This design was run with modified .lib files in place of the original ASAP7 PDK's. Gate delays, capacitances and power were changed (see the excerpt below), so these are not the results of the original ASAP7. The PDK's .lef, .gds and wire RC files are unchanged.

$ cat src/rtl/alu_pkg.sv
// alu_pkg: shared definitions for the ALU command front end.
//   - opcode encodings understood by the registered ALU
//   - issue FSM state type
package alu_pkg;

    localparam logic [2:0] OP_ADD = 3'd0;
    localparam logic [2:0] OP_SUB = 3'd1;
    localparam logic [2:0] OP_MUL = 3'd2;  // low N bits of the product
    localparam logic [2:0] OP_DIV = 3'd3;
    localparam logic [2:0] OP_SHL = 3'd4;
    localparam logic [2:0] OP_SHR = 3'd5;
    localparam logic [2:0] OP_ROL = 3'd6;
    localparam logic [2:0] OP_ROR = 3'd7;

    typedef enum logic [1:0] {
        IDLE  = 2'd0,
        ISSUE = 2'd1,
        WAIT  = 2'd2,
        DONE  = 2'd3
    } state_t;

endpackage

$ cat src/rtl/alu_cmd_fifo.sv
// alu_cmd_fifo: synchronous FIFO holding ALU commands.
// Ports:
//   clk, rst_n        clock, synchronous active-low reset (empties the FIFO)
//   push, wr_data     write one entry (ignored when full)
//   pop, rd_data      rd_data is the head entry; pop removes it (ignored when empty)
//   count             number of stored entries, 0..DEPTH
// DEPTH must be a power of two (>= 2) so the pointers wrap on overflow.
module alu_cmd_fifo
    import alu_pkg::*;
#(
    parameter int W     = 19,
    parameter int DEPTH = 4
) (
    input  logic                       clk,
    input  logic                       rst_n,
    input  logic                       push,
    input  logic [W-1:0]               wr_data,
    input  logic                       pop,
    output logic [W-1:0]               rd_data,
    output logic [$clog2(DEPTH+1)-1:0] count
);

    localparam int AW = $clog2(DEPTH);
    localparam int CW = $clog2(DEPTH + 1);

    logic [W-1:0]  mem [DEPTH];
    logic [AW-1:0] wr_ptr;
    logic [AW-1:0] rd_ptr;
    logic          do_push;
    logic          do_pop;

    assign do_push = push && (count != CW'(DEPTH));
    assign do_pop  = pop && (count != '0);
    assign rd_data = mem[rd_ptr];

    // Storage needs no reset; count alone decides what is valid.
    always_ff @(posedge clk) begin
        if (do_push) mem[wr_ptr] <= wr_data;
    end

    always_ff @(posedge clk) begin
        if (!rst_n) begin
            wr_ptr <= '0;
            rd_ptr <= '0;
            count  <= '0;
        end else begin
            if (do_push) wr_ptr <= wr_ptr + 1'b1;
            if (do_pop)  rd_ptr <= rd_ptr + 1'b1;
            unique case ({do_push, do_pop})
                2'b10:   count <= count + 1'b1;
                2'b01:   count <= count - 1'b1;
                default: ;
            endcase
        end
    end

endmodule

$ cat src/rtl/alu_issue.sv
// alu_issue: command front end for the registered ALU.
// Ports:
//   clk, rst_n                    clock, synchronous active-low reset
//   cmd_valid/cmd_ready           command handshake; cmd_a, cmd_b, cmd_op payload
//   alu_a, alu_b, alu_instruction operands to the ALU (held between operations)
//   alu_result                    ALU output, valid one cycle after issue
//   res_valid/res_ready           result handshake; res_data, res_op, res_err payload
// Each command spends ISSUE (ALU samples) then WAIT (result valid) before
// being captured, so back-to-back throughput is one result per 3 cycles.
module alu_issue
    import alu_pkg::*;
#(
    parameter int N     = 8,
    parameter int DEPTH = 4
) (
    input  logic         clk,
    input  logic         rst_n,
    input  logic         cmd_valid,
    output logic         cmd_ready,
    input  logic [N-1:0] cmd_a,
    input  logic [N-1:0] cmd_b,
    input  logic [2:0]   cmd_op,
    output logic [N-1:0] alu_a,
    output logic [N-1:0] alu_b,
    output logic [2:0]   alu_instruction,
    input  logic [N-1:0] alu_result,
    output logic         res_valid,
    input  logic         res_ready,
    output logic [N-1:0] res_data,
    output logic [2:0]   res_op,
    output logic         res_err
);

    localparam int W  = 2 * N + 3;
    localparam int CW = $clog2(DEPTH + 1);

    state_t        state;
    logic [CW-1:0] fifo_count;
    logic [W-1:0]  head;
    logic          fifo_empty;
    logic          pop;
    logic [N-1:0]  head_a;
    logic [N-1:0]  head_b;
    logic [2:0]    head_op;
    logic [2:0]    sh_op;
    logic          sh_err;

    assign {head_op, head_b, head_a} = head;
    assign fifo_empty = (fifo_count == '0);

    // Space is judged on the registered count only: a same-cycle pop does
    // not make room for a push.
    assign cmd_ready = rst_n && (fifo_count != CW'(DEPTH));

    // Pop from IDLE, or straight out of DONE when the result is taken.
    assign pop = rst_n && !fifo_empty &&
                 ((state == IDLE) || ((state == DONE) && res_ready));

    alu_cmd_fifo #(
        .W     (W),
        .DEPTH (DEPTH)
    ) u_fifo (
        .clk     (clk),
        .rst_n   (rst_n),
        .push    (cmd_valid && cmd_ready),
        .wr_data ({cmd_op, cmd_b, cmd_a}),
        .pop     (pop),
        .rd_data (head),
        .count   (fifo_count)
    );

    always_ff @(posedge clk) begin
        if (!rst_n) begin
            state           <= IDLE;
            alu_a           <= '0;
            alu_b           <= '0;
            alu_instruction <= '0;
            sh_op           <= '0;
            sh_err          <= 1'b0;
            res_valid       <= 1'b0;
            res_data        <= '0;
            res_op          <= '0;
            res_err         <= 1'b0;
        end else begin
            if (pop) begin
                alu_a           <= head_a;
                alu_b           <= head_b;
                alu_instruction <= head_op;
                sh_op           <= head_op;
                sh_err          <= (head_op == OP_DIV) && (head_b == '0);
            end
            unique case (state)
                IDLE:  if (pop) state <= ISSUE;
                ISSUE: state <= WAIT;
                WAIT: begin
                    // Divide by zero overrides whatever the ALU produced.
                    res_data  <= sh_err ? '1 : alu_result;
                    res_op    <= sh_op;
                    res_err   <= sh_err;
                    res_valid <= 1'b1;
                    state     <= DONE;
                end
                DONE: begin
                    if (res_ready) begin
                        res_valid <= 1'b0;
                        state     <= pop ? ISSUE : IDLE;
                    end
                end
                default: state <= IDLE;
            endcase
        end
    end

endmodule

$ cat config.mk
export PLATFORM = asap7
export DESIGN_NAME = alu_issue
export DESIGN_NICKNAME = d
export VERILOG_FILES = /design/src/rtl/alu_pkg.sv /design/src/rtl/alu_cmd_fifo.sv /design/src/rtl/alu_issue.sv
export SDC_FILE = /design/constraint.sdc
export NUM_CORES = 1
export LEC_CHECK = 0
export BUFFER_PORTS_ARGS = -buffer_cell BUFx3_ASAP7_75t_R
export CELL_PAD_IN_SITES_DETAIL_PLACEMENT = 0
export CELL_PAD_IN_SITES_GLOBAL_PLACEMENT = 1
export CORE_MARGIN = 1.5
export CORE_UTILIZATION = 30
export CORNER = WC
export CTS_CLUSTER_SIZE = 28
export DETAILED_ROUTE_END_ITERATION = 16
export PLACE_DENSITY = 0.56
export SETUP_SLACK_MARGIN = 2.0
export SLEW_MARGIN = 30
export SYNTH_ARGS = -nofsm -noshare
export SYNTH_HDL_FRONTEND = slang
export SYNTH_HIERARCHICAL = 1
export SYNTH_MINIMUM_KEEP_SIZE = 0
export SYNTH_SLANG_ARGS = --single-unit
export WC_NLDM_LIB_FILES = /design/modified/asap7sc7p5t_AO_RVT_SS_nldm_211120.lib /design/modified/asap7sc7p5t_INVBUF_RVT_SS_nldm_220122.lib /design/modified/asap7sc7p5t_OA_RVT_SS_nldm_211120.lib /design/modified/asap7sc7p5t_SIMPLE_RVT_SS_nldm_211120.lib /design/modified/asap7sc7p5t_SEQ_RVT_SS_nldm_220123.lib
$ cat constraint.sdc
# times in ps, capacitances in fF
create_clock -name clk -period 660 [get_ports clk]
set_input_delay 132 -clock clk [delete_from_list [all_inputs] [get_ports clk]]
set_output_delay 132 -clock clk [all_outputs]
set_load 2 [all_outputs]
$ cat asap7_excerpts/config.mk
# From asap7/config.mk (excerpt)
# The design's config.mk overrides what is set with ?=.
export DONT_USE_CELLS          = *x1p*_ASAP7* *xp*_ASAP7*
export DONT_USE_CELLS          += SDF* ICG*
export IO_PLACER_H             ?= M4
export IO_PLACER_V             ?= M5
export PLACE_DENSITY ?= 0.60
export MIN_ROUTING_LAYER       ?= M2
export MIN_CLK_ROUTING_LAYER   ?= M4
export MAX_ROUTING_LAYER       ?= M7
$ cat asap7_excerpts/tech.lef
# From asap7/lef/asap7_tech_1x_201209.lef (excerpt)
LAYER M2
  TYPE ROUTING ;
  DIRECTION HORIZONTAL ;
  WIDTH 0.018 ;
  PITCH 0.045 0.036 ;
END M2
LAYER M3
  TYPE ROUTING ;
  DIRECTION VERTICAL ;
  PITCH 0.036 ;
  WIDTH 0.018 ;
END M3
LAYER M4
  TYPE ROUTING ;
  DIRECTION HORIZONTAL ;
  PITCH 0.048 ;
  WIDTH 0.024 ;
END M4
LAYER M5
  TYPE ROUTING ;
  DIRECTION VERTICAL ;
  PITCH 0.048 ;
  WIDTH 0.024 ;
END M5
LAYER M6
  TYPE ROUTING ;
  DIRECTION HORIZONTAL ;
  PITCH 0.064 ;
  WIDTH 0.032 ;
END M6
LAYER M7
  TYPE ROUTING ;
  DIRECTION VERTICAL ;
  PITCH 0.064 ;
  WIDTH 0.032 ;
  TYPE ROUTING ;
  DIRECTION VERTICAL ;
END M7
# From asap7/lef/asap7sc7p5t_28_R_1x_220121a.lef (excerpt)
SITE asap7sc7p5t
  CLASS CORE ;
  SIZE 0.054 BY 0.270 ;
END asap7sc7p5t
$ cat asap7_excerpts/setRC.tcl
# From asap7/setRC.tcl (excerpt)
# Resistance in kohm and capacitance in fF, per um of wire. Final timing uses extracted values instead.
set_layer_rc -layer M2 -resistance 4.62311E-02 -capacitance 1.84542E-01
set_layer_rc -layer M3 -resistance 3.63251E-02 -capacitance 1.53955E-01
set_layer_rc -layer M4 -resistance 2.03083E-02 -capacitance 1.89434E-01
set_layer_rc -layer M5 -resistance 1.93005E-02 -capacitance 1.71593E-01
set_layer_rc -layer M6 -resistance 1.18619E-02 -capacitance 1.76146E-01
set_layer_rc -layer M7 -resistance 1.25311E-02 -capacitance 1.47030E-01
set_wire_rc -signal -resistance 3.23151E-02 -capacitance 1.73323E-01
set_wire_rc -clock -resistance 5.13971E-02 -capacitance 1.44549E-01
$ cat asap7_excerpts/modified/cells.lib
/* Modified .lib (not the original ASAP7 values) */
/* An excerpt, not the whole library; the values are the modified ones that the flow read. It holds,
   for a selection of cell families, the type with the most total area after synthesis of the first
   run. It also covers part of the worst setup path after synthesis of the first run. Delay tables
   are given for some arcs of that path, cut to the rows and columns near its slews and loads. Of an
   arc's conditions, only those that set its delay on the path are kept. The other tables are
   samples, cut to their first index points. Units and nominal conditions, the same in each file,
   are given once. Everything else is left out. */
/* /design/modified/asap7sc7p5t_AO_RVT_SS_nldm_211120.lib (modified) */
library (asap7sc7p5t_AO_RVT_SS_nldm_211120) {
  delay_model : table_lookup;
  capacitive_load_unit (1,ff);
  leakage_power_unit : "1pW";
  time_unit : "1ps";
  voltage_unit : "1V";
  input_threshold_pct_fall : 50;
  input_threshold_pct_rise : 50;
  nom_voltage : 0.63;
  output_threshold_pct_fall : 50;
  output_threshold_pct_rise : 50;
  slew_lower_threshold_pct_fall : 10;
  slew_lower_threshold_pct_rise : 10;
  slew_upper_threshold_pct_fall : 90;
  slew_upper_threshold_pct_rise : 90;
  lu_table_template (delay_template_7x7_x1) {
    variable_1 : input_net_transition;
    variable_2 : total_output_net_capacitance;
  }
  power_lut_template (power_template_7x7_x1) {
    variable_1 : input_transition_time;
    variable_2 : total_output_net_capacitance;
  }
  cell (AO21x1_ASAP7_75t_R) {
    area : 0.08748;
    leakage_power () {
      value : 3302.83;
    }
    pin (Y) {
      direction : output;
      function : "(A1 * A2) + (B)";
      internal_power () {
        related_pin : "B";
        when : "(!A1 * !A2)";
        rise_power (power_template_7x7_x1) {
          index_1 ("5, 10, 20");
          index_2 ("0.72, 1.44");
          values ( \
            "0.0701823, 0.0724846", \
            "0.0681493, 0.0705407", \
            "0.0644116, 0.0665275" \
          );
        }
      }
    }
    pin (A1) {
      direction : input;
      capacitance : 0.463055;
    }
    pin (A2) {
      direction : input;
      capacitance : 0.475427;
    }
    pin (B) {
      direction : input;
      capacitance : 0.476227;
    }
  }
  cell (AO21x2_ASAP7_75t_R) {
    area : 0.10206;
    pin (Y) {
      direction : output;
      function : "(A1 * A2) + (B)";
      timing () {
        related_pin : "B";
        timing_sense : positive_unate;
        timing_type : combinational;
        when : "(!A1 * A2)";
        cell_fall (delay_template_7x7_x1) {
          index_1 ("20, 40");
          index_2 ("1.44, 2.88, 5.76, 11.52");
          values ( \
            "50.9311, 57.3827, 67.9461, 86.2956", \
            "56.9196, 63.3453, 73.8354, 92.1937" \
          );
        }
      }
    }
    pin (A1) {
      direction : input;
      capacitance : 0.463458;
    }
    pin (A2) {
      direction : input;
      capacitance : 0.476717;
    }
    pin (B) {
      direction : input;
      capacitance : 0.477259;
    }
  }
}
/* /design/modified/asap7sc7p5t_INVBUF_RVT_SS_nldm_220122.lib (modified) */
library (asap7sc7p5t_INVBUF_RVT_SS_nldm_211120) {
  lu_table_template (delay_template_7x7_x1) {
    variable_1 : input_net_transition;
    variable_2 : total_output_net_capacitance;
  }
  cell (BUFx12f_ASAP7_75t_R) {
    area : 0.26244;
    pin (Y) {
      direction : output;
      function : "A";
      timing () {
        related_pin : "A";
        timing_sense : positive_unate;
        timing_type : combinational;
        cell_rise (delay_template_7x7_x1) {
          index_1 ("20, 40");
          index_2 ("5.76, 11.52");
          values ( \
            "25.1355, 28.8529", \
            "31.3025, 35.0543" \
          );
        }
      }
    }
    pin (A) {
      direction : input;
      capacitance : 1.63184;
    }
  }
  cell (BUFx2_ASAP7_75t_R) {
    area : 0.0729;
    leakage_power () {
      value : 4035.83;
    }
    pin (Y) {
      direction : output;
      function : "A";
    }
    pin (A) {
      direction : input;
      capacitance : 0.379875;
    }
  }
  cell (INVx1_ASAP7_75t_R) {
    area : 0.04374;
    leakage_power () {
      value : 1485.03;
    }
    pin (Y) {
      direction : output;
      function : "!A";
      timing () {
        related_pin : "A";
        timing_sense : negative_unate;
        timing_type : combinational;
        cell_fall (delay_template_7x7_x1) {
          index_1 ("5, 10, 20");
          index_2 ("0.72, 1.44, 2.88");
          values ( \
            "10.45, 15.0152, 24.0069", \
            "12.9497, 17.3828, 26.4597", \
            "17.1845, 22.2695, 31.2937" \
          );
        }
      }
    }
    pin (A) {
      direction : input;
      capacitance : 0.561403;
    }
  }
}
/* /design/modified/asap7sc7p5t_OA_RVT_SS_nldm_211120.lib (modified) */
library (asap7sc7p5t_OA_RVT_SS_nldm_211120) {
  lu_table_template (delay_template_7x7_x1) {
    variable_1 : input_net_transition;
    variable_2 : total_output_net_capacitance;
  }
  cell (OA211x2_ASAP7_75t_R) {
    area : 0.11664;
    leakage_power () {
      value : 6577.03;
    }
    pin (Y) {
      direction : output;
      function : "(A1 * B * C) + (A2 * B * C)";
      timing () {
        related_pin : "A1";
        timing_sense : positive_unate;
        timing_type : combinational;
        cell_rise (delay_template_7x7_x1) {
          index_1 ("5, 10, 20");
          index_2 ("1.44, 2.88");
          values ( \
            "32.9155, 38.5918", \
            "34.1226, 39.785", \
            "36.6989, 42.3779" \
          );
        }
      }
    }
    pin (A1) {
      direction : input;
      capacitance : 0.325813;
    }
    pin (A2) {
      direction : input;
      capacitance : 0.34661;
    }
    pin (B) {
      direction : input;
      capacitance : 0.262758;
    }
    pin (C) {
      direction : input;
      capacitance : 0.270112;
    }
  }
}
/* /design/modified/asap7sc7p5t_SIMPLE_RVT_SS_nldm_211120.lib (modified) */
library (asap7sc7p5t_SIMPLE_RVT_SS_nldm_211120) {
  lu_table_template (delay_template_7x7_x1) {
    variable_1 : input_net_transition;
    variable_2 : total_output_net_capacitance;
  }
  power_lut_template (power_template_7x7_x1) {
    variable_1 : input_transition_time;
    variable_2 : total_output_net_capacitance;
  }
  cell (AND2x2_ASAP7_75t_R) {
    area : 0.08748;
    pin (Y) {
      direction : output;
      function : "(A * B)";
      timing () {
        related_pin : "B";
        timing_sense : positive_unate;
        timing_type : combinational;
        cell_rise (delay_template_7x7_x1) {
          index_1 ("10, 20");
          index_2 ("1.44, 2.88, 5.76");
          values ( \
            "27.2708, 32.4984, 41.6801", \
            "30.2334, 35.4466, 44.6605" \
          );
        }
      }
    }
    pin (A) {
      direction : input;
      capacitance : 0.326672;
    }
    pin (B) {
      direction : input;
      capacitance : 0.357983;
    }
  }
  cell (AND3x1_ASAP7_75t_R) {
    area : 0.08748;
    leakage_power () {
      value : 3588.56;
    }
    pin (Y) {
      direction : output;
      function : "(A * B * C)";
      internal_power () {
        related_pin : "C";
        rise_power (power_template_7x7_x1) {
          index_1 ("5, 10");
          index_2 ("0.72, 1.44");
          values ( \
            "0.0670399, 0.0695312", \
            "0.06544, 0.0678759" \
          );
        }
      }
    }
    pin (A) {
      direction : input;
      capacitance : 0.400528;
    }
    pin (B) {
      direction : input;
      capacitance : 0.373127;
    }
    pin (C) {
      direction : input;
      capacitance : 0.37255;
    }
  }
  cell (NAND2x1_ASAP7_75t_R) {
    area : 0.08748;
    leakage_power () {
      value : 2906.72;
    }
    pin (Y) {
      direction : output;
      function : "(!A) + (!B)";
      timing () {
        related_pin : "A";
        timing_sense : negative_unate;
        timing_type : combinational;
        cell_rise (delay_template_7x7_x1) {
          index_1 ("5, 10, 20");
          index_2 ("0.72, 1.44");
          values ( \
            "12.9827, 17.0994", \
            "14.4088, 18.5608", \
            "17.4771, 21.6039" \
          );
        }
      }
    }
    pin (A) {
      direction : input;
      capacitance : 0.63818;
    }
    pin (B) {
      direction : input;
      capacitance : 0.637866;
    }
  }
  cell (NOR2x1_ASAP7_75t_R) {
    area : 0.08748;
    leakage_power () {
      value : 3935.86;
    }
    pin (Y) {
      direction : output;
      function : "(!A * !B)";
    }
    pin (A) {
      direction : input;
      capacitance : 0.82738;
    }
    pin (B) {
      direction : input;
      capacitance : 0.840976;
    }
  }
  cell (NOR2x2_ASAP7_75t_R) {
    area : 0.1458;
    pin (Y) {
      direction : output;
      function : "(!A * !B)";
      timing () {
        related_pin : "B";
        timing_sense : negative_unate;
        timing_type : combinational;
        cell_rise (delay_template_7x7_x1) {
          index_1 ("20, 40, 80");
          index_2 ("1.44, 2.88");
          values ( \
            "19.8469, 25.5616", \
            "24.6838, 32.2214", \
            "30.5371, 40.6777" \
          );
        }
      }
    }
    pin (A) {
      direction : input;
      capacitance : 1.59291;
    }
    pin (B) {
      direction : input;
      capacitance : 1.69595;
    }
  }
  cell (OR3x1_ASAP7_75t_R) {
    area : 0.08748;
    leakage_power () {
      value : 3352.85;
    }
    pin (Y) {
      direction : output;
      function : "(A) + (B) + (C)";
      timing () {
        related_pin : "B";
        timing_sense : positive_unate;
        timing_type : combinational;
        cell_fall (delay_template_7x7_x1) {
          index_1 ("20, 40, 80");
          index_2 ("0.72, 1.44, 2.88");
          values ( \
            "44.2508, 49.6052, 58.3628", \
            "48.4726, 53.8412, 62.5615", \
            "55.7464, 61.3307, 70.3632" \
          );
        }
      }
    }
    pin (A) {
      direction : input;
      capacitance : 0.549179;
    }
    pin (B) {
      direction : input;
      capacitance : 0.510903;
    }
    pin (C) {
      direction : input;
      capacitance : 0.511424;
    }
  }
  cell (XOR2x2_ASAP7_75t_R) {
    area : 0.16038;
    leakage_power () {
      value : 7998.42;
    }
    pin (Y) {
      direction : output;
      function : "(A * !B) + (!A * B)";
      timing () {
        related_pin : "B";
        timing_sense : negative_unate;
        timing_type : combinational;
        when : "A";
        cell_rise (delay_template_7x7_x1) {
          index_1 ("10, 20, 40, 80");
          index_2 ("1.44, 2.88");
          values ( \
            "61.7046, 69.1175", \
            "66.0817, 73.5008", \
            "74.3173, 81.7159", \
            "86.5991, 93.9791" \
          );
        }
      }
    }
    pin (A) {
      direction : input;
      capacitance : 0.559188;
    }
    pin (B) {
      direction : input;
      capacitance : 0.594763;
    }
  }
}
/* /design/modified/asap7sc7p5t_SEQ_RVT_SS_nldm_220123.lib (modified) */
library (asap7sc7p5t_SEQ_RVT_SS_nldm_220123) {
  lu_table_template (delay_template_7x7) {
    variable_1 : input_net_transition;
    variable_2 : total_output_net_capacitance;
  }
  power_lut_template (passive_power_template_7x1) {
    variable_1 : input_transition_time;
  }
  cell (DFFHQNx1_ASAP7_75t_R) {
    area : 0.2916;
    leakage_power () {
      value : 6390.93;
    }
    pin (QN) {
      direction : output;
      function : "IQN";
      timing () {
        related_pin : "CLK";
        timing_sense : non_unate;
        timing_type : rising_edge;
        cell_fall (delay_template_7x7) {
          index_1 ("5, 10");
          index_2 ("2.88, 5.76");
          values ( \
            "106.589, 129.055", \
            "108.738, 131.211" \
          );
        }
      }
    }
    pin (CLK) {
      direction : input;
      capacitance : 0.433239;
      internal_power () {
        when : "(!D * !QN)";
        fall_power (passive_power_template_7x1) {
          index_1 ("5, 10, 20");
          values ( \
            "0.297859, 0.296471, 0.293767" \
          );
        }
      }
    }
    pin (D) {
      direction : input;
      capacitance : 0.508984;
    }
    ff (IQN,IQNN) {
      clocked_on : "CLK";
      next_state : "!D";
    }
  }
}
The following results are with the modified .lib, not the original.
# Yosys cells after proc, flatten, opt, wreduce, memory -nomap -nowiden
# Memory sizes are Yosys's and may differ from the RTL's. A register that Yosys moved wholly into a read port is not among the register bits.
# Index checks and enable logic that the tools add are counted.
[word_totals]
inputBits = 31
register_bits = 42
n_memories = 1
ramBits = 76
[classes]
n_eq_ne = 9
muxes = 12
n_reduce_logical = 18
addsub = 4
[mem_list]
columns = ["memory", "words", "word_bits", "rd", "rd_clocked_by_memory_dff", "write_ports", "line", "rtl"]
rows = [
  ["u_fifo.mem", 4, 19, 1, 1, 1, "alu_cmd_fifo.sv:26", "logic [W-1:0] mem [DEPTH];"],
]
[ops]
columns = ["op", "n"]
rows = [
  ["$logic_and A1 B1 Y1", 8],
  ["$logic_not A8 Y1", 1],
  ["$mux W2", 4],
  ["$mux W8", 1],
  ["$pmux W2 S4", 1],
  ["$eq A2 B2 Y1 const B", 3],
  ["$pmux W3 S2", 1],
  ["$add A2 B1 Y2 const B", 2],
  ["$eq A2 B1 Y1 const B", 2],
  ["$mux W1", 4],
  ["$ne A2 B2 Y1 const B", 2],
  ["$reduce_and A2 Y1", 2],
  ["$reduce_bool A2 Y1", 2],
  ["$add A3 B1 Y3 const B", 1],
  ["$eq A3 B2 Y1 const B", 1],
  ["$logic_not A3 Y1", 1],
  ["$ne A3 B3 Y1 const B", 1],
  ["$reduce_bool A3 Y1", 1],
  ["$sub A3 B1 Y3 const B", 1],
  ["$logic_not A2 Y1", 1],
  ["$pmux W1 S2", 1],
  ["$logic_not A1 Y1", 1],
  ["$logic_or A1 B1 Y1", 1],
]

# Logic depth before layout (Yosys ltp)
# Gate-level depths: netlist of the first run.
[logic_depth]
depth_word = 7
ltp_mapped = 12

# Cells and area by module
# The synthesis of the first run kept the hierarchy.
[modules_own_cells]
columns = ["module", "cells_per_inst", "seq_area_each_um2", "area_each_um2", "n_inst"]
rows = [
  ["alu_cmd_fifo", 469, 24.786, 57.985, 1],
  ["alu_issue", 184, 10.206, 22.599, 1],
]

# Worst setup path before layout of the first run
# Ideal clock, no wire load.
[synth_timing]
path_kind = "flip-flop to flip-flop"
from = "reg u_fifo.count[0]"
to = "reg with a tool-made name"
setup_ps = 33.7
path_slack_ps = 138.6
stages_incl_launch_ff = 11
arrival_time_ps = 487.7
path_cell_list = "DFFHQNx1 > INVx2 > OR2x2 > NOR2x1 > AO21x2 > NOR2x2 > BUFx12f > INVx1 > OR3x1 > XOR2x2 > AND2x2"
[synth_rtl]
columns = ["item", "line", "rtl"]
rows = [
  ["start: declaration", "alu_cmd_fifo.sv:20", "output logic [$clog2(DEPTH+1)-1:0] count"],
  ["start signal: assignment", "alu_cmd_fifo.sv:50", "2'b10: count <= count + 1'b1;"],
  ["start signal: assignment", "alu_cmd_fifo.sv:51", "2'b01: count <= count - 1'b1;"],
]

# Use of the excerpt's cells after synthesis of the first run
[synth_cells_by_type]
columns = ["cell", "n", "total_area_um2"]
rows = [
  ["DFFHQNx1", 120, 34.992],
  ["AO21x1", 80, 6.998],
  ["AND3x1", 64, 5.599],
  ["INVx1", 102, 4.461],
  ["OA211x2", 37, 4.316],
  ["AO21x2", 40, 4.082],
  ["NOR2x1", 43, 3.762],
  ["NAND2x1", 41, 3.587],
  ["BUFx2", 44, 3.208],
  ["BUFx12f", 5, 1.312],
  ["OR3x1", 14, 1.225],
  ["AND2x2", 4, 0.350],
  ["XOR2x2", 2, 0.321],
  ["NOR2x2", 1, 0.146],
  ["types not in the excerpt (14)", 56, 6.226],
  ["total", 653, 80.584],
]

# Worst setup path after synthesis of the first run, arc by arc
# Ideal clock, no wire load.
[synth_path_start]
path_kind = "flip-flop to flip-flop"
launch_clock_arrival_ps = 0.0
[synth_arcs]
columns = ["cell", "pins", "edges", "in_slew_ps", "output_load_fF", "arc_delay_ps"]
rows = [
  ["DFFHQNx1", "CLK to QN", "rise to fall", 0.0, 4.29, 115.5],
  ["INVx2", "A to Y", "fall to rise", 80.3, 0.86, 27.6],
  ["OR2x2", "A to Y", "rise to rise", 34.4, 1.73, 37.2],
  ["NOR2x1", "B to Y", "rise to fall", 19.1, 1.27, 21.5],
  ["AO21x2", "B to Y", "fall to fall", 36.1, 3.74, 65.3],
  ["NOR2x2", "B to Y", "fall to rise", 35.3, 2.47, 28.6],
  ["BUFx12f", "A to Y", "rise to rise", 36.4, 7.17, 31.1],
  ["INVx1", "A to Y", "rise to fall", 15.6, 1.61, 21.2],
  ["OR3x1", "B to Y", "fall to fall", 25.4, 1.32, 49.9],
  ["XOR2x2", "B to Y", "fall to rise", 24.6, 0.36, 62.4],
  ["AND2x2", "B to Y", "rise to rise", 15.8, 1.02, 27.5],
]
[synth_path_end]
arrival_time_ps = 487.7
required_ps = 626.3
path_slack_ps = 138.6

The following results are with the modified .lib, not the original.
==> flow_metrics.env, run 1 <==
export IMPL_vias=5224
export IMPL_maxSlewViolCount=0
export IMPL_ctsResizeCount=0
export IMPL_hold_class="in -> reg"
export IMPL_grtUsageTotal=0.05305
export IMPL_path_max_fanout=52
export IMPL_routed_wl_um=1660
export IMPL_die_h_um=19.39
export IMPL_setup_viol=0
export IMPL_fin_ws_ps=109.7
export IMPL_slowest_stage="DFFHQNx3"
export IMPL_clk_pin_slew_ps=20
export IMPL_initial_utilization=0.3040
export IMPL_final_cells=816
export IMPL_min_period_ps=550.3
export IMPL_status="finished clean"
export IMPL_cp_end_kind="flip-flop"
export IMPL_hold_worst_slack_ps=64.48
export IMPL_cp_start_kind="flip-flop"
export IMPL_seq_area_frac_synth=0.4342
export IMPL_crit_buf_inv=2
export IMPL_design_core_area_um2=265.1
export IMPL_drc_errors=0
export IMPL_worstPathRequired_ps=739
export IMPL_synthArstFlopShare=0
export IMPL_first_pass_iters=3
export IMPL_dpl_cell_count=784
export IMPL_grt_pass1_wl_um=2568
export IMPL_diodes=0
export IMPL_rows=60
export IMPL_rsz0062_at_grt="no"
export IMPL_synth_area_um2=80.58
export IMPL_grt_overflow=0
export IMPL_total_leakage_power_nw=2694
export IMPL_area_growth_syn_to_layout_pct=12.52
export IMPL_worstMarginPinSlew_ps=131.1
export IMPL_fin_setup_tns_ps=0
export IMPL_cpPeakStageDelay_ps=181
export IMPL_fmax_ghz=1.817
export IMPL_avgSynthCellArea_um2=0.1234
export IMPL_clk_latency_ps=104
export IMPL_clock_sinks=120
export IMPL_postCtsHoldBufs=0
export IMPL_die_w_um=19.39
export IMPL_post_cts_setup_buffers=0
export IMPL_avgRoutedWirePerCell_um=2.034
export IMPL_ys_seq_elements=120
export IMPL_fin_crit_sh=0.8337
export IMPL_portBuffers=63
export IMPL_final_common_cell="DFFHQNx1"
export IMPL_power_density_nw_per_um2=4555
export IMPL_antenna_left=0
export IMPL_finalHoldViolCount=0
export IMPL_utilization=0.3421
export IMPL_cts_tree="built"
export IMPL_hpwl_um=1130
export IMPL_maxSlewHeadroom=0.5904
export IMPL_clk_path_buf_depth=2
export IMPL_dieArea_um2=375.9
export IMPL_power_frac_comb=0.193
export IMPL_synthFlopType="DFFHQNx1"
export IMPL_cp_data_arrival_time_ps=629
export IMPL_cts_made_buffers=17
export IMPL_critical_path_top_delay_family="flip-flops"
export IMPL_cp_cell_sequence="BUFx6f -> OA211x2 -> AO21x1 -> OR5x1 -> INVx1 -> AND4x1 -> AO21x2"
export IMPL_dp_slack_ps=107.0
export IMPL_syn_instance_count=653
export IMPL_grt_pass1_vias=4796
export IMPL_drive_above_1_share=0.3190
export IMPL_cts_root_buf="BUFx4"
export IMPL_yosys_cell_types_count=28
export IMPL_swShare=0.2780
export IMPL_p_seq_frac=0.371
export IMPL_gp_congestion=0.5134
export IMPL_syn_nets=684
export IMPL_p_sw_mw=0.1148
export IMPL_yosysWarnings=33
export IMPL_layout_nets=714
export IMPL_final_cell_mix="DFFHQNx1, INVx1, AO21x1"
export IMPL_drtIter0Drc=88
export IMPL_viasPerCell=6.402
export IMPL_boundaryPins=64
export IMPL_htreeDepth=4
export IMPL_peakVddDrop_v=0.001588
export IMPL_finalClockSkew_ps=6.809
export IMPL_cap_violations=0
export IMPL_grt_max_degree=53
export IMPL_crit_type="reg -> reg"
export IMPL_p_int_mw=0.2955
export IMPL_clkPwrFrac=0.437
-- final cells by class --
| type | instances | area, µm² |
|---|---|---|
| Inverter | 104 | 4.578 |
| Multi-Input combinational cell | 366 | 34.77 |
| Sequential cell | 120 | 35.02 |
| Fill cell | 1308 | 174.4 |
| Tap cell | 120 | 3.499 |
| Clock inverter | 11 | 0.8019 |
| Clock buffer | 21 | 4.651 |
| Timing Repair Buffer | 74 | 7.348 |
-- through the flow --
stage	cell area, µm²	total power, mW
after global placement	84.70	0.2356
after CTS	90.67	0.4168
after global routing	90.67	0.4285
final	90.67	0.4130
after floorplan	80.58	0.2223
after detailed placement	85.22	0.2362
-- registers in the layout (all words and copies together) (netlist names), named ones only --
name,count
sh_err,1
res_valid,1
alu_b,8
res_err,1
sh_op,3
res_data,8
u_fifo/rd_ptr,2
u_fifo/mem,76
res_op,3
alu_a,8
state,2
u_fifo/wr_ptr,2
u_fifo/count,3
-- per-layer routing --
layer / GRT usage / vias to the layer above / wire length, µm
M7: 0 / - / 0
M6: 0 / 0 / 0
M5: 0.01315 / 0 / 31
M4: 0.02272 / 40 / 119
M3: 0.09606 / 203 / 730
M2: 0.1286 / 2803 / 778
M1: - / 2178 / -
-- kinds of logic after synthesis --
family,share of synthesized area
flip-flops,0.4342
AO/OA/AOI/OAI,0.2350
XOR/XNOR,0.003980
AND/OR/NAND/NOR,0.1925
buffers and inverters,0.1343
-- Yosys cell counts, types with 2 or more instances --
library cell,instances,area [µm²]
BUFx2,44,3.208
BUFx6f,7,1.021
NAND2x2,3,0.4374
BUFx12f,5,1.312
AO21x1,80,6.998
OA21x2,25,2.552
AOI21x1,3,0.3499
OR3x1,14,1.225
AND3x1,64,5.599
OAI21x1,3,0.3499
BUFx3,4,0.3499
NAND2x1,41,3.587
BUFx4f,3,0.3499
XOR2x2,2,0.3208
INVx1,102,4.461
AO21x2,40,4.082
INVx2,2,0.1166
OA211x2,37,4.316
NOR2x1,43,3.762
AND2x2,4,0.3499
DFFHQNx1,120,34.99
-- worst register-to-register path: cells and delay by family (launching register included) --
family | cells | stage delay (ps)
buf+inv | 2 | 89
flops | 1 | 181
simple gates | 2 | 110
compound gates | 3 | 147
-- power by group through the flow --
stage | sequential, mW | combinational [mW] | clock [mW]
CTS | 0.153 | 0.0802 | 0.183
detailed placement | 0.157 | 0.0797 | 0
floorplan | 0.155 | 0.0674 | 0
finish | 0.153 | 0.0796 | 0.180
global placement | 0.157 | 0.0791 | 0
global route | 0.155 | 0.0850 | 0.189
-- path summary, 6_finish.rpt --
kind / cells past startpoint / slack (ps) / endpoint / start
worst min register to register: 2 / 101 / u_fifo/rd_ptr[0]$_SDFFE_PN0P_ / u_fifo/rd_ptr[0]$_SDFFE_PN0P_
worst max register to register: 7 / 110 / sh_err$_SDFFE_PN0P_ / flip-flop
worst max-delay path: 7 / 110 / sh_err$_SDFFE_PN0P_ / flip-flop
worst min-delay path: 2 / 64 / u_fifo/mem[3][4]$_DFFE_PP_ / cmd_a[4]
(Power assumes the default switching activity.)
==> inputs of run 2 (changes only) <==
--- a/config.mk
+++ b/config.mk
@@ -5,6 +5,7 @@
 export SDC_FILE = /design/constraint.sdc
 export NUM_CORES = 1
 export LEC_CHECK = 0
+export ABC_AREA = 1
 export BUFFER_PORTS_ARGS = -buffer_cell BUFx3_ASAP7_75t_R
 export CELL_PAD_IN_SITES_DETAIL_PLACEMENT = 0
 export CELL_PAD_IN_SITES_GLOBAL_PLACEMENT = 1
==> constraint.sdc (replaced) <==
# times in ps, capacitances in fF
create_clock -name clk -period 530 [get_ports clk]
set_input_delay 106 -clock clk [delete_from_list [all_inputs] [get_ports clk]]
set_output_delay 106 -clock clk [all_outputs]
set_load 2 [all_outputs]
The following results are with the modified .lib, not the original.
==> flow_metrics.env, run 2 <==
export IMPL_clk_pin_slew_ps=19
export IMPL_worstPathRequired_ps=611
export IMPL_cp_cell_sequence="INVx2 -> NOR2x1 -> AO21x1 -> INVx1 -> AND2x2 -> OAI21x1 -> NOR2x2 -> NAND2x2 -> BUFx6f -> NAND2x1 -> OA21x2"
export IMPL_yosys_area_top_type="DFFHQNx1"
export IMPL_maxSlewViolCount=0
export IMPL_hold_depth=2
export IMPL_worstMarginPinSlew_ps=95.56
export IMPL_syn_instance_count=717
export IMPL_setup_viol=0
export IMPL_syn_nets=748
export IMPL_rrSetupSlack_ps=38
export IMPL_yosysMostFrequentCell="NAND2x1"
export IMPL_postCtsHoldBufs=0
export IMPL_power_density_nw_per_um2=5878
export IMPL_synthTopCellsByCount="NAND2x1, DFFHQNx1, INVx1"
export IMPL_synthArstFlopShare=0
export IMPL_fin_crit_sh=0.9287
export IMPL_total_leakage_power_nw=2960
export IMPL_gp_congestion=0.5167
export IMPL_cap_violations=0
export IMPL_design_core_area_um2=284.7
export IMPL_dieArea_um2=401.2
export IMPL_cp_data_arrival_time_ps=573
export IMPL_r2r_cells=11
export IMPL_fmax_ghz=2.032
export IMPL_cts_made_buffers=17
export IMPL_layout_nets=761
export IMPL_drtIter0Drc=96
export IMPL_worstReg2RegStart="u_fifo/count[0]$_SDFFE_PN0P_"
export IMPL_maxSlewHeadroom=0.7014
export IMPL_area_growth_syn_to_layout_pct=10.83
export IMPL_first_pass_iters=3
export IMPL_grt_pass1_wl_um=2603
export IMPL_finalHoldViolCount=0
export IMPL_yosysWarnings=33
export IMPL_cp_end_kind="flip-flop"
export IMPL_clk_latency_ps=105
export IMPL_hp_start="alu_result[4]"
export IMPL_rsz0062_at_grt="no"
export IMPL_grt_overflow=0
export IMPL_cts_tree="built"
export IMPL_slowest_stage="DFFHQNx1"
export IMPL_boundaryPins=64
export IMPL_diodes=0
export IMPL_drc_errors=0
export IMPL_portBuffers=63
export IMPL_hpwl_um=1138
export IMPL_die_w_um=20.03
export IMPL_antenna_left=0
export IMPL_initial_utilization=0.3055
export IMPL_clk_path_buf_depth=2
export IMPL_synthFlopType="DFFHQNx1"
export IMPL_largest_reg_flops=76
export IMPL_seq_area_frac_synth=0.4022
export IMPL_synth_area_um2=87.00
export IMPL_routed_wl_um=1629
export IMPL_final_area_um2=96.42
export IMPL_die_h_um=20.03
export IMPL_viasPerCell=5.976
export IMPL_cpPeakStageDelay_ps=102
export IMPL_finalClockSkew_ps=6.445
export IMPL_vias=5181
export IMPL_placed_cell_area_um2=90.08
export IMPL_final_cell_mix="NAND2x1, DFFHQNx1, INVx1"
export IMPL_peakVddDrop_v=0.001516
export IMPL_ys_seq_elements=120
export IMPL_cts_root_buf="BUFx4"
export IMPL_avgRoutedWirePerCell_um=1.879
export IMPL_path_max_fanout=19
export IMPL_hold_end="res_data[4]$_SDFFE_PN0P_"
export IMPL_fin_setup_tns_ps=0
export IMPL_final_common_cell="NAND2x1"
export IMPL_status="finished clean"
export IMPL_htreeDepth=4
export IMPL_r2r_end="u_fifo/mem[3][17]$_DFFE_PP_"
export IMPL_synth_top_area_share=0.4022
export IMPL_crit_type="reg -> reg"
export IMPL_grtUsageTotal=0.05070
export IMPL_grt_pass1_vias=5058
export IMPL_clock_sinks=120
export IMPL_min_period_ps=492.2
export IMPL_rows=62
export IMPL_avgSynthCellArea_um2=0.1213
export IMPL_yosys_cell_types_count=21
export IMPL_drive_above_1_share=0.2611
export IMPL_synth_area_leaders="DFFHQNx1, NAND2x1, OAI21x1, AO21x1, OA21x2"
export IMPL_hold_worst_slack_ps=24.90
export IMPL_regMostFlops="u_fifo/mem"
export IMPL_cp_start_kind="flip-flop"
export IMPL_hold_class="in -> reg"
export IMPL_grt_max_degree=39
## run 2: cell families after synthesis
family	synth area share
compound gates	0.2534
simple gates	0.1884
flops	0.4022
buf+inv	0.1560
## run 2: report_power, final
group	internal [mW]	switching, mW	leakage (nW)
Clock	0.178	0.0811	280
Combinational	0.0509	0.0605	1970
Sequential	0.178	0.0158	714
Total	0.406	0.157	2960
## run 2: final cells by class
cell class	count	area, µm²
flip-flops and latches	120	35.01
fillers	1379	188.3
multi-input cells	394	38.43
inverters	119	5.336
well taps	124	3.616
clock buffers	28	6.051
repair buffers	78	7.698
clock inverters	4	0.2770
## run 2: worst max-delay path by stage
stage	start	to	slack [ps]	cells past startpoint
floorplan	u_fifo/count[0]$_SDFFE_PN0P_	u_fifo/mem[1][5]$_DFFE_PP_	4	13
global placement	u_fifo/count[1]$_SDFFE_PN0P_	u_fifo/mem[3][18]$_DFFE_PP_	40	11
detailed placement	u_fifo/count[1]$_SDFFE_PN0P_	u_fifo/mem[3][8]$_DFFE_PP_	31	11
CTS	u_fifo/count[1]$_SDFFE_PN0P_	u_fifo/mem[3][17]$_DFFE_PP_	33	11
global route	u_fifo/count[0]$_SDFFE_PN0P_	u_fifo/mem[3][17]$_DFFE_PP_	9	11
finish	u_fifo/count[0]$_SDFFE_PN0P_	u_fifo/mem[3][17]$_DFFE_PP_	38	11
## run 2: timing repair
item,in CTS,in global routing
setup buffers,0,0
resized for setup,0,1
endpoints found under the setup margin,0,3
## run 2: worst max-delay path: cells and delay by family (launching register included)
family / cells / cell delay (ps)
DFF: 1 / 102
AOI/OAI and AO/OA: 3 / 106
buffers and inverters: 3 / 99
and+or+nand+nor: 5 / 154
## run 2: per-layer routing
metal / wire, µm / global-route usage
M2: 787 / 0.1225
M3: 732 / 0.09435
M5: 28 / 0.01217
M6: 0 / 0
M7: 0 / 0
M4: 81 / 0.01880
## run 2: metrics by stage
step	std cells	util	worst slack [ps]	total power, mW
CTS	867	0.3386	32.59	0.5722
detailed placement	835	0.3163	30.55	0.3126
floorplan	717	-	3.849	0.3063
global placement	835	0.3163	39.52	0.3113
global route	867	0.3386	9.402	0.5894
finish	867	0.3386	37.79	0.5667
==> inputs of run 3 (changes only) <==
--- a/config.mk
+++ b/config.mk
@@ -6,7 +6,7 @@
 export NUM_CORES = 1
 export LEC_CHECK = 0
 export ABC_AREA = 1
-export BUFFER_PORTS_ARGS = -buffer_cell BUFx3_ASAP7_75t_R
+export BUFFER_PORTS_ARGS = -buffer_cell BUFx2_ASAP7_75t_R
 export CELL_PAD_IN_SITES_DETAIL_PLACEMENT = 0
 export CELL_PAD_IN_SITES_GLOBAL_PLACEMENT = 1
 export CORE_MARGIN = 1.5
@@ -22,4 +22,5 @@
 export SYNTH_HIERARCHICAL = 1
 export SYNTH_MINIMUM_KEEP_SIZE = 0
 export SYNTH_SLANG_ARGS = --single-unit
+export TNS_END_PERCENT = 10
 export WC_NLDM_LIB_FILES = /design/modified/asap7sc7p5t_AO_RVT_SS_nldm_211120.lib /design/modified/asap7sc7p5t_INVBUF_RVT_SS_nldm_220122.lib /design/modified/asap7sc7p5t_OA_RVT_SS_nldm_211120.lib /design/modified/asap7sc7p5t_SIMPLE_RVT_SS_nldm_211120.lib /design/modified/asap7sc7p5t_SEQ_RVT_SS_nldm_220123.lib
The following results are with the modified .lib, not the original.
==> flow_metrics.env, run 3 (synthesis gave the netlist of run 2 again) <==
export IMPL_maxSlewHeadroom=0.6842
export IMPL_initial_utilization=0.3055
export IMPL_min_period_ps=486.6
export IMPL_cts_made_buffers=17
export IMPL_utilization=0.3355
export IMPL_cp_end_kind="output port"
export IMPL_htreeDepth=4
export IMPL_die_w_um=20.03
export IMPL_rsz0062_at_grt="no"
export IMPL_clk_latency_ps=105
export IMPL_ctsResizeCount=0
export IMPL_hold_class="in -> reg"
export IMPL_vias=5139
export IMPL_worstPathRequired_ps=424
export IMPL_critical_path_top_delay_family="flip-flops"
export IMPL_dieArea_um2=401.2
export IMPL_final_cells=869
export IMPL_crit_type="reg -> out"
export IMPL_slowest_stage="DFFHQNx1"
export IMPL_postCtsHoldBufs=0
export IMPL_gp_congestion=0.5399
export IMPL_cts_root_buf="BUFx4"
export IMPL_drtIter0Drc=88
export IMPL_hpwl_um=1162
export IMPL_final_common_cell="NAND2x1"
export IMPL_routed_wl_um=1611
export IMPL_grtUsageTotal=0.04985
export IMPL_clk_path_buf_depth=2
export IMPL_cp_data_arrival_time_ps=381
export IMPL_peakVddDrop_v=0.001807
export IMPL_viasPerCell=5.914
export IMPL_drc_errors=0
export IMPL_avgRoutedWirePerCell_um=1.854
export IMPL_drive_above_1_share=0.2617
export IMPL_post_cts_setup_buffers=0
export IMPL_placed_cell_area_um2=89.45
export IMPL_worstMarginPinSlew_ps=101.1
export IMPL_status="finished clean"
export IMPL_antenna_left=0
export IMPL_clk_pin_slew_ps=20
export IMPL_cpPeakStageDelay_ps=104
export IMPL_cts_tree="built"
export IMPL_fin_crit_sh=0.9182
export IMPL_first_pass_iters=4
export IMPL_final_cell_mix="NAND2x1, DFFHQNx1, INVx1"
export IMPL_grt_overflow=0
export IMPL_layout_nets=763
export IMPL_cp_start_kind="flip-flop"
export IMPL_cp_cell_sequence="INVx1 -> NOR2x1 -> AO21x1 -> INVx1 -> BUFx2"
export IMPL_grt_pass1_vias=4911
export IMPL_power_density_nw_per_um2=5787
export IMPL_path_max_fanout=2
export IMPL_diodes=0
export IMPL_clock_sinks=120
export IMPL_total_power_mw=0.5529
export IMPL_crit_buf_inv=3
export IMPL_rows=62
export IMPL_fin_setup_tns_ps=0
export IMPL_cap_violations=0
export IMPL_die_h_um=20.03
export IMPL_area_growth_syn_to_layout_pct=9.820
export IMPL_path_common_cell="INVx1"
export IMPL_dpl_cell_count=837
export IMPL_total_leakage_power_nw=2865
export IMPL_portBuffers=63
export IMPL_grt_pass1_wl_um=2557
export IMPL_largest_reg_flops=76
export IMPL_design_core_area_um2=284.7
export IMPL_finalHoldViolCount=0
export IMPL_boundaryPins=64
export IMPL_regMostFlops="u_fifo/mem"
export IMPL_grt_max_degree=39
export IMPL_setup_viol=0
export IMPL_maxSlewViolCount=0
export IMPL_final_area_um2=95.54
export IMPL_fmax_ghz=2.055
export IMPL_finalClockSkew_ps=7.620
[run 3: cell count changes in the layout (fill, tap and decap cells not counted), moves of 2 or more]
cell	previous run	this run
BUFx10	21	16
BUFx2	0	63
BUFx3	63	0
BUFx5	3	0
BUFx6f	15	17
INVx4	0	3
INVx5	1	3
INVx6	0	2
[run 3: per-layer routing]
| layer | global-route usage | routed length (µm) | part of all wire |
|---|---|---|---|
| M4 | 0.01937 | 100 | 0.062 |
| M3 | 0.09023 | 704 | 0.44 |
| M7 | 0 | 0 | 0 |
| M6 | 0 | 0 | 0 |
| M5 | 0.01217 | 33 | 0.020 |
| M2 | 0.1225 | 772 | 0.48 |
[run 3: per-stage QoR]
step | setup WS (ps) | hold slack (ps)
floorplan | 3.849 | 106.2
global placement | 46.98 | 97.37
detailed placement | 49.13 | 96.76
CTS | 36.83 | 24.61
global route | 19.87 | 20.08
finish | 43.35 | 27.66
[run 3: worst paths after layout]
check	startpoint	endpoint	slack (ps)	cells after the start
setup / recovery	u_fifo/count[1]$_SDFFE_PN0P_	cmd_ready	43	5
hold / removal	alu_result[4]	res_data[4]$_SDFFE_PN0P_	28	2
hold reg to reg	u_fifo/mem[3][0]$_DFFE_PP_	u_fifo/mem[3][0]$_DFFE_PP_	97	2
setup reg to reg	u_fifo/count[1]$_SDFFE_PN0P_	u_fifo/mem[0][3]$_DFFE_PP_	50	11
[run 3: where the power goes]
group / switching (mW) / internal, mW / leakage, nW
Clock: 0.0905 / 0.158 / 267
Sequential: 0.0161 / 0.177 / 714
Combinational: 0.0602 / 0.0478 / 1880
Total: 0.167 / 0.383 / 2870
[run 3: cell type report]
class,instances,area [µm²]
Multi-Input combinational cell,394,38.43
Clock buffer,21,5.118
Inverter,119,5.322
Tap cell,124,3.616
Fill cell,1354,189.2
Clock inverter,11,0.9769
Sequential cell,120,35.01
Timing Repair Buffer,80,7.071
